--- config.mk ---
export PLATFORM = asap7
export DESIGN_NAME = fade_sequencer
export DESIGN_NICKNAME = d
export VERILOG_FILES = /design/src/rtl/fade_pkg.sv /design/src/rtl/fade_pwm.sv /design/src/rtl/fade_sequencer.sv
export SDC_FILE = /design/constraint.sdc
export NUM_CORES = 1
export LEC_CHECK = 0
export BUFFER_PORTS_ARGS = -buffer_cell BUFx2_ASAP7_75t_R
export CAP_MARGIN = 15
export CELL_PAD_IN_SITES_DETAIL_PLACEMENT = 0
export CELL_PAD_IN_SITES_GLOBAL_PLACEMENT = 1
export CORE_MARGIN = 1
export CORE_UTILIZATION = 40
export CORNER = TC
export CTS_CLUSTER_DIAMETER = 25
export CTS_CLUSTER_SIZE = 10
export DETAILED_ROUTE_END_ITERATION = 16
export GPL_ROUTABILITY_DRIVEN = 0
export HOLD_SLACK_MARGIN = 6.0
export MAX_ROUTING_LAYER = M5
export PLACE_DENSITY_LB_ADDON = 0.1
export SETUP_SLACK_MARGIN = 10.0
export SLEW_MARGIN = 20
export SYNTH_ARGS = -nofsm -noshare
export SYNTH_HDL_FRONTEND = slang
export SYNTH_SLANG_ARGS = --single-unit
--- constraint.sdc ---
# times in ps, capacitances in fF
create_clock -name i_clk -period 1080 [get_ports i_clk]
set_clock_uncertainty 20 [all_clocks]
set_input_delay 216 -clock i_clk [delete_from_list [all_inputs] [get_ports i_clk]]
set_output_delay 216 -clock i_clk [all_outputs]
set_load 5 [all_outputs]
--- src/rtl/fade_pkg.sv ---
// fade_pkg: shared widths, FSM state encoding and the step-table entry type
// for the fade_sequencer block.
package fade_pkg;

    localparam int unsigned LEVEL_W    = 10;
    localparam int unsigned SPEED_W    = 11;
    // Hold field is stored at a fixed width; narrower HOLD_W values are zero-extended.
    localparam int unsigned HOLD_MAX_W = 32;

    typedef enum logic [1:0] {
        IDLE = 2'd0,
        RAMP = 2'd1,
        HOLD = 2'd2,
        NEXT = 2'd3
    } state_t;

    typedef struct packed {
        logic [LEVEL_W-1:0]    target;
        logic [SPEED_W-1:0]    speed;
        logic [HOLD_MAX_W-1:0] hold;
    } step_t;

    function automatic step_t pack_step(
        input logic [LEVEL_W-1:0]    target,
        input logic [SPEED_W-1:0]    speed,
        input logic [HOLD_MAX_W-1:0] hold
    );
        step_t s;
        s.target = target;
        s.speed  = speed;
        s.hold   = hold;
        return s;
    endfunction

endpackage

--- src/rtl/fade_pwm.sv ---
// fade_pwm: free-running 10-bit PWM counter with a registered level compare.
// o_led is high for i_level out of every 1024 cycles and lags i_level by one cycle.
module fade_pwm import fade_pkg::*; (
    input  logic               i_clk,
    input  logic               i_rst_n,
    input  logic [LEVEL_W-1:0] i_level,
    output logic               o_led
);

    logic [LEVEL_W-1:0] r_cnt;
    logic               r_led;

    // Advance the PWM counter and register the compare against the level.
    always_ff @(posedge i_clk or negedge i_rst_n) begin
        if (!i_rst_n) begin
            r_cnt <= '0;
            r_led <= 1'b0;
        end else begin
            r_cnt <= r_cnt + LEVEL_W'(1);
            r_led <= (r_cnt < i_level);
        end
    end

    assign o_led = r_led;

endmodule

--- src/rtl/fade_sequencer.sv ---
// fade_sequencer: steps one LED channel through a programmable table of
// {target, speed, hold} entries, ramping a 10-bit level and driving PWM.
// Optional build macro FADE_SEQ_LOOP_EN: after the last step the sequence
// wraps to entry 0 instead of returning to IDLE (o_done still pulses per pass).
// HOLD_W must not exceed 32.
module fade_sequencer import fade_pkg::*; #(
    parameter int unsigned DEPTH  = 8,
    parameter int unsigned HOLD_W = 16
) (
    input  logic                     i_clk,
    input  logic                     i_rst_n,
    input  logic                     i_wr_en,
    input  logic [$clog2(DEPTH)-1:0] i_wr_addr,
    input  logic [LEVEL_W-1:0]       i_wr_target,
    input  logic [SPEED_W-1:0]       i_wr_speed,
    input  logic [HOLD_W-1:0]        i_wr_hold,
    input  logic [$clog2(DEPTH)-1:0] i_last_idx,
    input  logic                     i_start,
    input  logic                     i_stop,
    output logic                     o_busy,
    output logic                     o_done,
    output logic [LEVEL_W-1:0]       o_level,
    output logic                     o_led
);

    localparam int unsigned AW = $clog2(DEPTH);

`ifdef FADE_SEQ_LOOP_EN
    localparam bit LOOP_EN = 1'b1;
`else
    localparam bit LOOP_EN = 1'b0;
`endif

    step_t              r_table [DEPTH];
    state_t             r_state;
    logic [AW-1:0]      r_idx;
    step_t              r_step;
    logic [LEVEL_W-1:0] r_level;
    logic [SPEED_W-1:0] r_tick;
    logic [HOLD_W-1:0]  r_hold_cnt;
    logic               r_busy;
    logic               r_done;
    logic               r_last;

    logic               w_at_target;
    logic               w_tick_hit;
    logic               w_hold_end;
    logic [AW-1:0]      w_next_idx;

    // Step table: written from the control side at any time, never reset.
    always_ff @(posedge i_clk) begin
        if (i_wr_en) begin
            r_table[i_wr_addr] <= pack_step(i_wr_target, i_wr_speed, HOLD_MAX_W'(i_wr_hold));
        end
    end

    // Compare terms for the FSM and the index of the entry to load from NEXT.
    always_comb begin
        w_at_target = (r_level == r_step.target);
        w_tick_hit  = (r_tick == r_step.speed);
        w_hold_end  = (HOLD_MAX_W'(r_hold_cnt) == r_step.hold);
        // Wrapping to 0 only matters in loop builds; otherwise NEXT exits to IDLE first.
        w_next_idx  = r_last ? '0 : r_idx + AW'(1);
    end

    // Sequencer FSM with registered busy/done and level ramp.
    always_ff @(posedge i_clk or negedge i_rst_n) begin
        if (!i_rst_n) begin
            r_state    <= IDLE;
            r_idx      <= '0;
            r_step     <= '0;
            r_level    <= '0;
            r_tick     <= '0;
            r_hold_cnt <= '0;
            r_busy     <= 1'b0;
            r_done     <= 1'b0;
            r_last     <= 1'b0;
        end else begin
            r_done <= 1'b0;
            if (i_stop) begin
                r_state    <= IDLE;
                r_busy     <= 1'b0;
                r_tick     <= '0;
                r_hold_cnt <= '0;
            end else begin
                case (r_state)
                    IDLE: begin
                        if (i_start) begin
                            r_idx   <= '0;
                            r_step  <= r_table[0];
                            r_tick  <= '0;
                            r_busy  <= 1'b1;
                            r_state <= RAMP;
                        end
                    end
                    RAMP: begin
                        if (w_at_target) begin
                            r_hold_cnt <= '0;
                            r_state    <= HOLD;
                        end else if (w_tick_hit) begin
                            r_tick  <= '0;
                            r_level <= (r_level < r_step.target) ? r_level + LEVEL_W'(1)
                                                                 : r_level - LEVEL_W'(1);
                        end else begin
                            r_tick <= r_tick + SPEED_W'(1);
                        end
                    end
                    HOLD: begin
                        if (w_hold_end) begin
                            // Last-step decision is taken here so o_done is visible during NEXT.
                            r_last  <= (r_idx == i_last_idx);
                            r_done  <= (r_idx == i_last_idx);
                            r_state <= NEXT;
                        end else begin
                            r_hold_cnt <= r_hold_cnt + HOLD_W'(1);
                        end
                    end
                    NEXT: begin
                        if (r_last && !LOOP_EN) begin
                            r_busy  <= 1'b0;
                            r_state <= IDLE;
                        end else begin
                            r_idx   <= w_next_idx;
                            r_step  <= r_table[w_next_idx];
                            r_tick  <= '0;
                            r_state <= RAMP;
                        end
                    end
                    default: begin
                        r_busy  <= 1'b0;
                        r_state <= IDLE;
                    end
                endcase
            end
        end
    end

    fade_pwm u_pwm (
        .i_clk   (i_clk),
        .i_rst_n (i_rst_n),
        .i_level (r_level),
        .o_led   (o_led)
    );

    assign o_busy  = r_busy;
    assign o_done  = r_done;
    assign o_level = r_level;

endmodule
Word level (Yosys, flattened, before mapping)

Memory sizes are Yosys's and may differ from the RTL's.
Index checks and enable logic that the tools add are counted.

Memories kept: 1
Register bits after elaboration: 109
Input port bits: 48
RAM bits: 296
Output and inout port bits: 13

$add $sub $neg: 6
Order comparisons: 2
Muxes and demuxes: 33
Bitwise gates (word level): 2
Reduce and logical (&&, ||, !) cells: 12
Equal/unequal tests: 16

Memories:

| memory  | depth | bits a word | rd ports | clocked after memory_dff | write ports | line                 | RTL |
|---|---|---|---|---|---|---|---|
| r_table | 8     | 37          | 2        | 0                        | 1           | fade_sequencer.sv:34 | `step_t r_table [DEPTH];` |

Operator list:

| cell                                               | number |
|---|---|
| two-way mux 53 bit                                 | 2 |
| one-hot mux 53 bit (2 select lines)                | 1 |
| two-way mux 11 bit                                 | 5 |
| two-way mux 16 bit                                 | 3 |
| one-hot mux 11 bit (3 select lines)                | 1 |
| equality test 16 x 32 -> 1 bit                     | 1 |
| one-hot mux 16 bit (2 select lines)                | 1 |
| != test 3 bit, second input constant               | 7 |
| adder 10 x 1 -> 10 bit, second input constant      | 2 |
| less-than comparator 10 bit                        | 2 |
| adder 16 x 1 -> 16 bit, second input constant      | 1 |
| AND reduction 3 bit                                | 4 |
| AND reduction 4 bit                                | 3 |
| adder 11 x 1 -> 11 bit, second input constant      | 1 |
| equality test 11 bit                               | 1 |
| equality test 10 bit                               | 1 |
| two-way mux 10 bit                                 | 1 |
| subtractor 10 x 1 -> 10 bit, second input constant | 1 |
| two-way mux 1 bit                                  | 9 |
| two-way mux 3 bit                                  | 3 |
| two-way mux 2 bit                                  | 4 |
| one-hot mux 2 bit (4 select lines)                 | 1 |
| one-hot mux 3 bit (2 select lines)                 | 1 |
| nonzero test 3 bit                                 | 2 |
| 10 further kinds                                   | 13 |

Longest topological paths before layout

Gate-level depths: netlist of run 1.

Word-level depth: 5
Gate-level depth with buffers: 13
Gate-level depth less buffers: 12

Cells and area by module

Synthesis of run 1 repeated with hierarchy kept, for this count alone.

Cells, all modules: 2005
Area total of the unflattened synthesis: 274.848 um^2

Modules (own cells, without submodules):

| module         | cells each | times used | seq. area each (um^2) | area an instance (um^2) |
|---|---|---|---|---|
| fade_sequencer | 1953       | 1          | 117.398               | 265.837 |
| fade_pwm       | 52         | 1          | 4.170                 | 9.010 |

Least setup slack after synthesis of run 1

OpenSTA, ideal clock, no wires.

Kind: input to register
Start point: in i_stop
End point: reg r_tick[6]
Path slack: 582.4 ps
Setup time: 28.4 ps
Buffers on the path: 2
Arrival time: 449.2 ps
Data required time: 1031.6 ps
Stages on the path: 8
Cell sequence: BUFx2 INVx1 AND3x1 NAND2x1 AO21x1 BUFx2 OR4x1 OAI21x1

Cells in the longest elaborated chain, start to end: 2

Ends and longest elaborated chain:

| element                                                                     | line                  | RTL |
|---|---|---|
| from (decl)                                                                 | fade_sequencer.sv:19  | `input logic i_stop,` |
| != test 3 bit (no source line) / nonzero test 4 bit (equally long branches) | -                     |  |
| AND reduction 4 bit (no source line)                                        | -                     |  |
| to (signal assigned)                                                        | fade_sequencer.sv:105 | `r_tick <= r_tick + SPEED_W'(1);` |
| to (decl)                                                                   | fade_sequencer.sv:39  | `logic [SPEED_W-1:0] r_tick;` |

Several ways; a longest one is shown, not always the timed one.
A chain may end at the register's enable or synchronous reset.

Worst setup path after layout of run 1

Start point: reg r_idx[0]
End point: reg r_step[46] (netlist bit)

Cells in the longest elaborated chain, start to end: 5

Ends and longest elaborated chain:

| element                             | line                  | RTL |
|---|---|---|
| from (decl)                         | fade_sequencer.sv:36  | `logic [AW-1:0] r_idx;` |
| from (signal assigned)              | fade_sequencer.sv:123 | `r_idx <= w_next_idx;` |
| adder 3 x 1 -> 3 bit                | fade_sequencer.sv:63  | `w_next_idx = r_last ? '0 : r_idx + AW'(1);` |
| two-way mux 3 bit                   | fade_sequencer.sv:63  |  |
| memory (8 x 37 bit)                 | -                     |  |
| two-way mux 53 bit                  | fade_sequencer.sv:119 | `if (r_last && !LOOP_EN) begin` |
| one-hot mux 53 bit (2 select lines) | fade_sequencer.sv:86  | `case (r_state)` |
| to (signal assigned)                | fade_sequencer.sv:90  | `r_step <= r_table[0];` |
| to (signal assigned)                | fade_sequencer.sv:124 | `r_step <= r_table[w_next_idx];` |
| to (decl)                           | fade_sequencer.sv:37  | `step_t r_step;` |

No other way between the ends. The select of a mux whose other input is x is not followed.

==> flow_summary.toml, run 1 <==
[run_status]
status = "complete, no violations"

[cts]
cts_max_level = 2
root_buffer = "BUFx8"
cts_hold_buffers = 0
path_clk_slew_ps = 12
cts_buffer_depth = 3
post-cts-setup-buffers = 0
cts_tree = "done"
cts.repair.resized = 0
cts_buffers = 44
clock_latency_ps = 96
cts_sinks = 389

[placed_design]
numPortBuffers = 60
dpl.hpwl_um = 3420
placed_cells = 2214
place_area_um2 = 277
dp_slack_ps = 490

[critical_path]
worstSetupStartpointType = "flop"
endpoint_kind = "flop"
worstSetupPathType = "reg2reg"
crit_chain = "OA21x2 -> OR3x1 -> BUFx6f -> BUFx24 -> BUFx24 -> AND2x2 -> AO21x1 -> OA21x2 -> AO21x1 -> AO221x1 -> OAI21x1"
cpPeakStageDelay_ps = 103
cp.required_ps = 1128
cp_max_fo = 71
crit_slowest_cell = "DFFASRHQNx1"
crit_arrival_ps = 589

[drt]
viasPerCell = 7.74
dr_total_vias = 17600
firstDrtPassIters = 4
wl_per_cell_um = 2.60
drtIter0Drc = 553
wirelength_um = 5920
drc = 0
postRouteAntennaNets = 0

[finish]
stdcell_count = 2278
fillCellCount = 3309
fin_area_um2 = 294
fin_nets = 2072
multiInputGateArea_um2 = 136
syn_to_final_growth_pct = 8.01
most-common-layout-cells = "AO21x1 (425), NOR2x1 (308), DFFHQNx1 (296), AND2x2 (166)"
antenna_cells = 0
final_common_cell = "AO21x1"
final_util = 0.435
seqCellArea_um2 = 122
drive_gt1_frac = 0.243

[sta]
setup_tns_ps = 0
max_freq_mhz = 1850
slew_headroom = 0.272
setup_violations = 0
whs_ps = 38.4
setup_ws_ps = 539
drv_slew = 0
final_hold_viol_count = 0
rsz0062_at_grt = "false"
min_period_over_period = 0.501
tightest_slew_ps = 233
min_period_ps = 541

[global_routing]
grt.total_usage = 0.115
gr-total-overflow = 0
grt_pass1_wl_um = 9020
grt_pass1_vias = 16000
grt_max_degree = 142

[pwr]
total_power_mw = 1.43
p_leak_nw = 236
cellPowerDensity_nw_per_um2 = 4880
peakVddDrop_uv = 1590

[die]
design.die.area_um2 = 788
chipWidth_um = 28.1
start_util = 0.403
rows = 96
die_h_um = 28.1
io_pins = 61
coreArea_um2 = 675

[synth]
synth_area_leaders = "DFFHQNx1 (32%), AO21x1 (14%), DFFASRHQNx1 (13%)"
ys_types = 43
ys.flop_type = "DFFHQNx1"
synth_seq_area_share = 0.447
ys_warn_count = 1
synthCells = 1960
async_flop_share = 0.239
synth_area_um2 = 272
yosysTopAreaCellShare = 0.318
yosysTopAreaCell = "DFFHQNx1"
ys_seq_elements = 389
avgSynthCellArea_um2 = 0.139

[min_path]
hold_class = "reg2reg"

[run]
maxCapViolCount = 0
## power by group
| part | switching [mW] | total [mW] | internal, mW |
|---|---|---|---|
| Clock | 0.175 | 0.455 | 0.280 |
| Combinational | 0.140 | 0.346 | 0.206 |
| Sequential | 0.0788 | 0.632 | 0.553 |
| Total | 0.394 | 1.43 | 1.04 |
## path summary, 6_finish.rpt
kind,start,endpoint,slack (ps),cells after the start
max,r_idx[0],r_step[46],539,11
min,r_step[15],r_step[15],38,1
max reg2reg,r_idx[0],r_step[46],539,11
min reg2reg,r_step[15],r_step[15],38,1
max in group asynchronous,i_rst_n,r_step[4],786,2
min in group asynchronous,i_rst_n,u_pwm.r_cnt[1],107,1
## logic make-up after synthesis
kind of cell    Yosys count  share of synthesized area
compound gates          690                      0.259
xor+xnor                 58                     0.0346
fa+ha+maj                 4                    0.00220
buf+inv                 195                     0.0516
flops                   389                      0.447
other cells               1                   0.000161
simple gates            623                      0.205
## layout make-up
class | instances | area share
Tie cell | 93 | 0.0139
Clock inverter | 2 | 0.000993
Tap cell | 241 | 0.0239
Sequential cell | 389 | 0.414
Inverter | 35 | 0.00581
Multi-Input combinational cell | 1375 | 0.464
Timing Repair Buffer | 85 | 0.0276
Clock buffer | 58 | 0.0499
## per-layer routing
layer | track usage | wire length, um | vias to the layer above | part of all wire
M3 | 0.162 | 2600 | 641 | 0.44
M7 | - | 0 | - | 0
M2 | 0.237 | 2810 | 10100 | 0.48
M1 | - | - | 6815 | -
M5 | 0.0142 | 110 | 0 | 0.019
M6 | - | 0 | 0 | 0
M4 | 0.0213 | 393 | 90 | 0.066
## state kept, by name (all words and copies together), names as in the netlist, 2 cells and up
signal and flops:
u_pwm.r_cnt 10, r_hold_cnt 16, r_tick 11, o_level 10
r_table 296, r_step 37, r_state 2, r_idx 3
## synthesized netlist by cell type, types with 2 or more instances
cell and n:
AO21x1 425, NOR2x1 308, DFFHQNx1 296, AND2x2 166, BUFx2 147, DFFASRHQNx1 93, AO221x1 89, OA21x2 55
OAI21x1 55, OA211x2 46, OR4x1 29, XNOR2x2 28, AND3x1 27, INVx1 27, NAND2x1 27, OR3x1 26
XOR2x2 22, OR2x2 13, AND4x1 12, BUFx6f 8, XNOR2x1 8, AOI21x1 7, BUFx3 5, INVx2 5
OR5x1 5, AND5x1 4, AO22x1 4, MAJx2 3, OA22x2 3, INVx3 2, NOR3x1 2, OAI22x1 2
## worst max-delay path: cells and delay by family (launching register included)
| family | cells | cell delay, ps |
|---|---|---|
| AOI/OAI and AO/OA | 6 | 165 |
| DFF | 1 | 103 |
| buffers and inverters | 3 | 94 |
| and+or+nand+nor | 2 | 76 |
(Power assumes the default switching activity.)
==> inputs of run 2 (changes only) <==
Settings changed: ABC_AREA from default to 1.
Clock period 1080 ps to 460 ps, I/O delays scaled along.
==> flow_summary.toml, run 2 <==
[pwr]
peakVddDrop_uv = 4690
p_leak_nw = 268
cellPowerDensity_nw_per_um2 = 13100

[die]
die_h_um = 28.7
design.die.area_um2 = 823
start_util = 0.404
rows = 98
chipWidth_um = 28.7
io_pins = 61
coreArea_um2 = 704

[cts]
cts_buffers = 44
clock_latency_ps = 96
cts.repair.resized = 0
cts_sinks = 389
cts_max_level = 2
cts_tree = "done"
path_clk_slew_ps = 12
cts_buffer_depth = 3
root_buffer = "BUFx8"

[drt]
firstDrtPassIters = 5
wl_m4_um = 441
postRouteAntennaNets = 0
viasPerCell = 7.59
wl_per_cell_um = 2.66
m3_length_um = 2930
wirelength_um = 6590
drtIter0Drc = 380
m2_length_um = 3090
dr_total_vias = 18800
drc = 0

[synth]
yosysTopAreaCellShare = 0.303
ys.flop_type = "DFFHQNx1"
async_flop_share = 0.239
yosysMostFrequentCell = "OA21x2"
synthCells = 2100
synth_area_leaders = "DFFHQNx1 (30%), OA21x2 (16%), DFFASRHQNx1 (12%)"
synth_area_um2 = 285
avgSynthCellArea_um2 = 0.136
synth_seq_area_share = 0.427
yosysTopAreaCell = "DFFHQNx1"
ys_seq_elements = 389
synth_commonest_cells = "OA21x2 (459), DFFHQNx1 (296), NAND2x1 (214)"
ys_types = 39
ys_warn_count = 1

[sta]
min_period_over_period = 0.972
slew_headroom = 0.300
whs_ps = 12.5
final_hold_viol_count = 0
min_period_ps = 447
tightest_slew_ps = 224
setup_violations = 0
rsz0062_at_grt = "false"
max_freq_mhz = 2240
drv_slew = 0
setup_tns_ps = 0

[placed_design]
placed_cells = 2393
numPortBuffers = 60
dpl.hpwl_um = 3810

[critical_path]
worstSetupStartpointType = "flop"
cp.required_ps = 501
path_delay_family = "compound AO/OA/AOI/OAI gates"
cpPeakStageDelay_ps = 71
crit_arrival_ps = 488
cp_max_fo = 74
crit_slowest_cell = "DFFASRHQNx1"
worstSetupPathType = "reg2reg"
crit_chain = "INVx1 -> AND3x1 -> INVx1 -> AND3x1 -> BUFx24 -> OA21x2 -> OA21x2 -> OA211x2 -> OR3x1 -> OAI22x1"
path_buf_inv = 3
endpoint_kind = "flop"

[finish]
seqCellArea_um2 = 122
antenna_cells = 0
multiInputGateArea_um2 = 147
stdcell_count = 2482
drive_gt1_frac = 0.385
largest_reg_flops = 296
fillCellCount = 3530
largest_register = "r_table"
final_common_cell = "OA21x2"
fin_nets = 2264
final_util = 0.442
most-common-layout-cells = "OA21x2 (459), DFFHQNx1 (296), NAND2x1 (214), NOR2x1 (204), AO21x1 (183)"
syn_to_final_growth_pct = 9.40
largest_registers = "r_table: 296 flops, r_step: 37 flops, r_hold_cnt: 16 flops"

[global_routing]
gr-total-overflow = 0
grt_pass1_vias = 16900
grt.total_usage = 0.123
grt_max_degree = 77
grt_pass1_wl_um = 9880

[min_path]
hold_class = "in2reg"

[run_status]
status = "complete, no violations"

[run]
maxCapViolCount = 0
run 2: changes by cell type in the layout (fill, tap and decap cells not counted), sizes merged, moves of 87 or more:
cell and delta:
AO221 -87, AO21 -242, OA21 +404, NOR2 -100, AND2 -112, NAND2 +194
run 2: worst paths after layout:
kind | cells past startpoint | start | slack [ps] | endpoint
max in group asynchronous | 4 | i_rst_n | 287 | r_step[51]
max | 10 | r_idx[1] | 13 | r_step[50]
min in group asynchronous | 3 | i_rst_n | 22 | u_pwm.r_cnt[5]
min reg2reg | 0 | u_pwm.r_cnt[0] | 39 | u_pwm.r_cnt[0]
min | 2 | i_wr_target[8] | 12 | r_table[2][35]
max reg2reg | 10 | r_idx[1] | 13 | r_step[50]
run 2: stage by stage:
stage | worst slack [ps] | area, um2 | power (mW)
final | 13.0 | 312 | 4.07
after global routing | 10.7 | 312 | 4.21
after CTS | 28.3 | 312 | 4.09
after detailed placement | 28.3 | 295 | 3.01
after global placement | 33.5 | 295 | 3.00
after floorplan | 35.5 | 289 | 2.82
run 2: power by group:
group	leakage, nW	internal, mW	switching, mW
Combinational	163	0.749	0.737
Sequential	82.4	1.30	0.204
Clock	23.1	0.662	0.416
run 2: kinds of logic after synthesis:
| kind of cell | after synthesis | share of synthesized area |
|---|---|---|
| AO/OA/AOI/OAI | 807 | 0.293 |
| XOR/XNOR | 67 | 0.0383 |
| flip-flops | 389 | 0.427 |
| other | 1 | 0.000154 |
| AND/OR/NAND/NOR | 585 | 0.184 |
| adder cells (fa/ha/maj) | 1 | 0.000716 |
| buffers and inverters | 250 | 0.0567 |
run 2: what timing repair did:
action | 4_1_cts | 5_1_grt
setup endpoints to repair | 0 | 3
setup buffers | 0 | 2
hold buffers | 20 | 0
endpoints found under the hold margin | 86 | 0
run 2: final cells by class:
| class | instances | area share |
|---|---|---|
| inverter | 95 | 0.0142 |
| clock inverter | 2 | 0.00168 |
| tie | 93 | 0.0131 |
| tap | 246 | 0.0230 |
| sequential | 389 | 0.390 |
| multi-input combinational | 1460 | 0.472 |
| timing repair buffer | 132 | 0.0380 |
| clock buffer | 65 | 0.0479 |
run 2: layer usage:
metal  GRT usage  up-vias  part of all wire
M1             -     7229                 -
M3         0.176      730              0.45
M7             -        -                 0
M6             -        0                 0
M4        0.0189       98             0.067
M2         0.254    10800              0.47
M5        0.0148        0             0.019
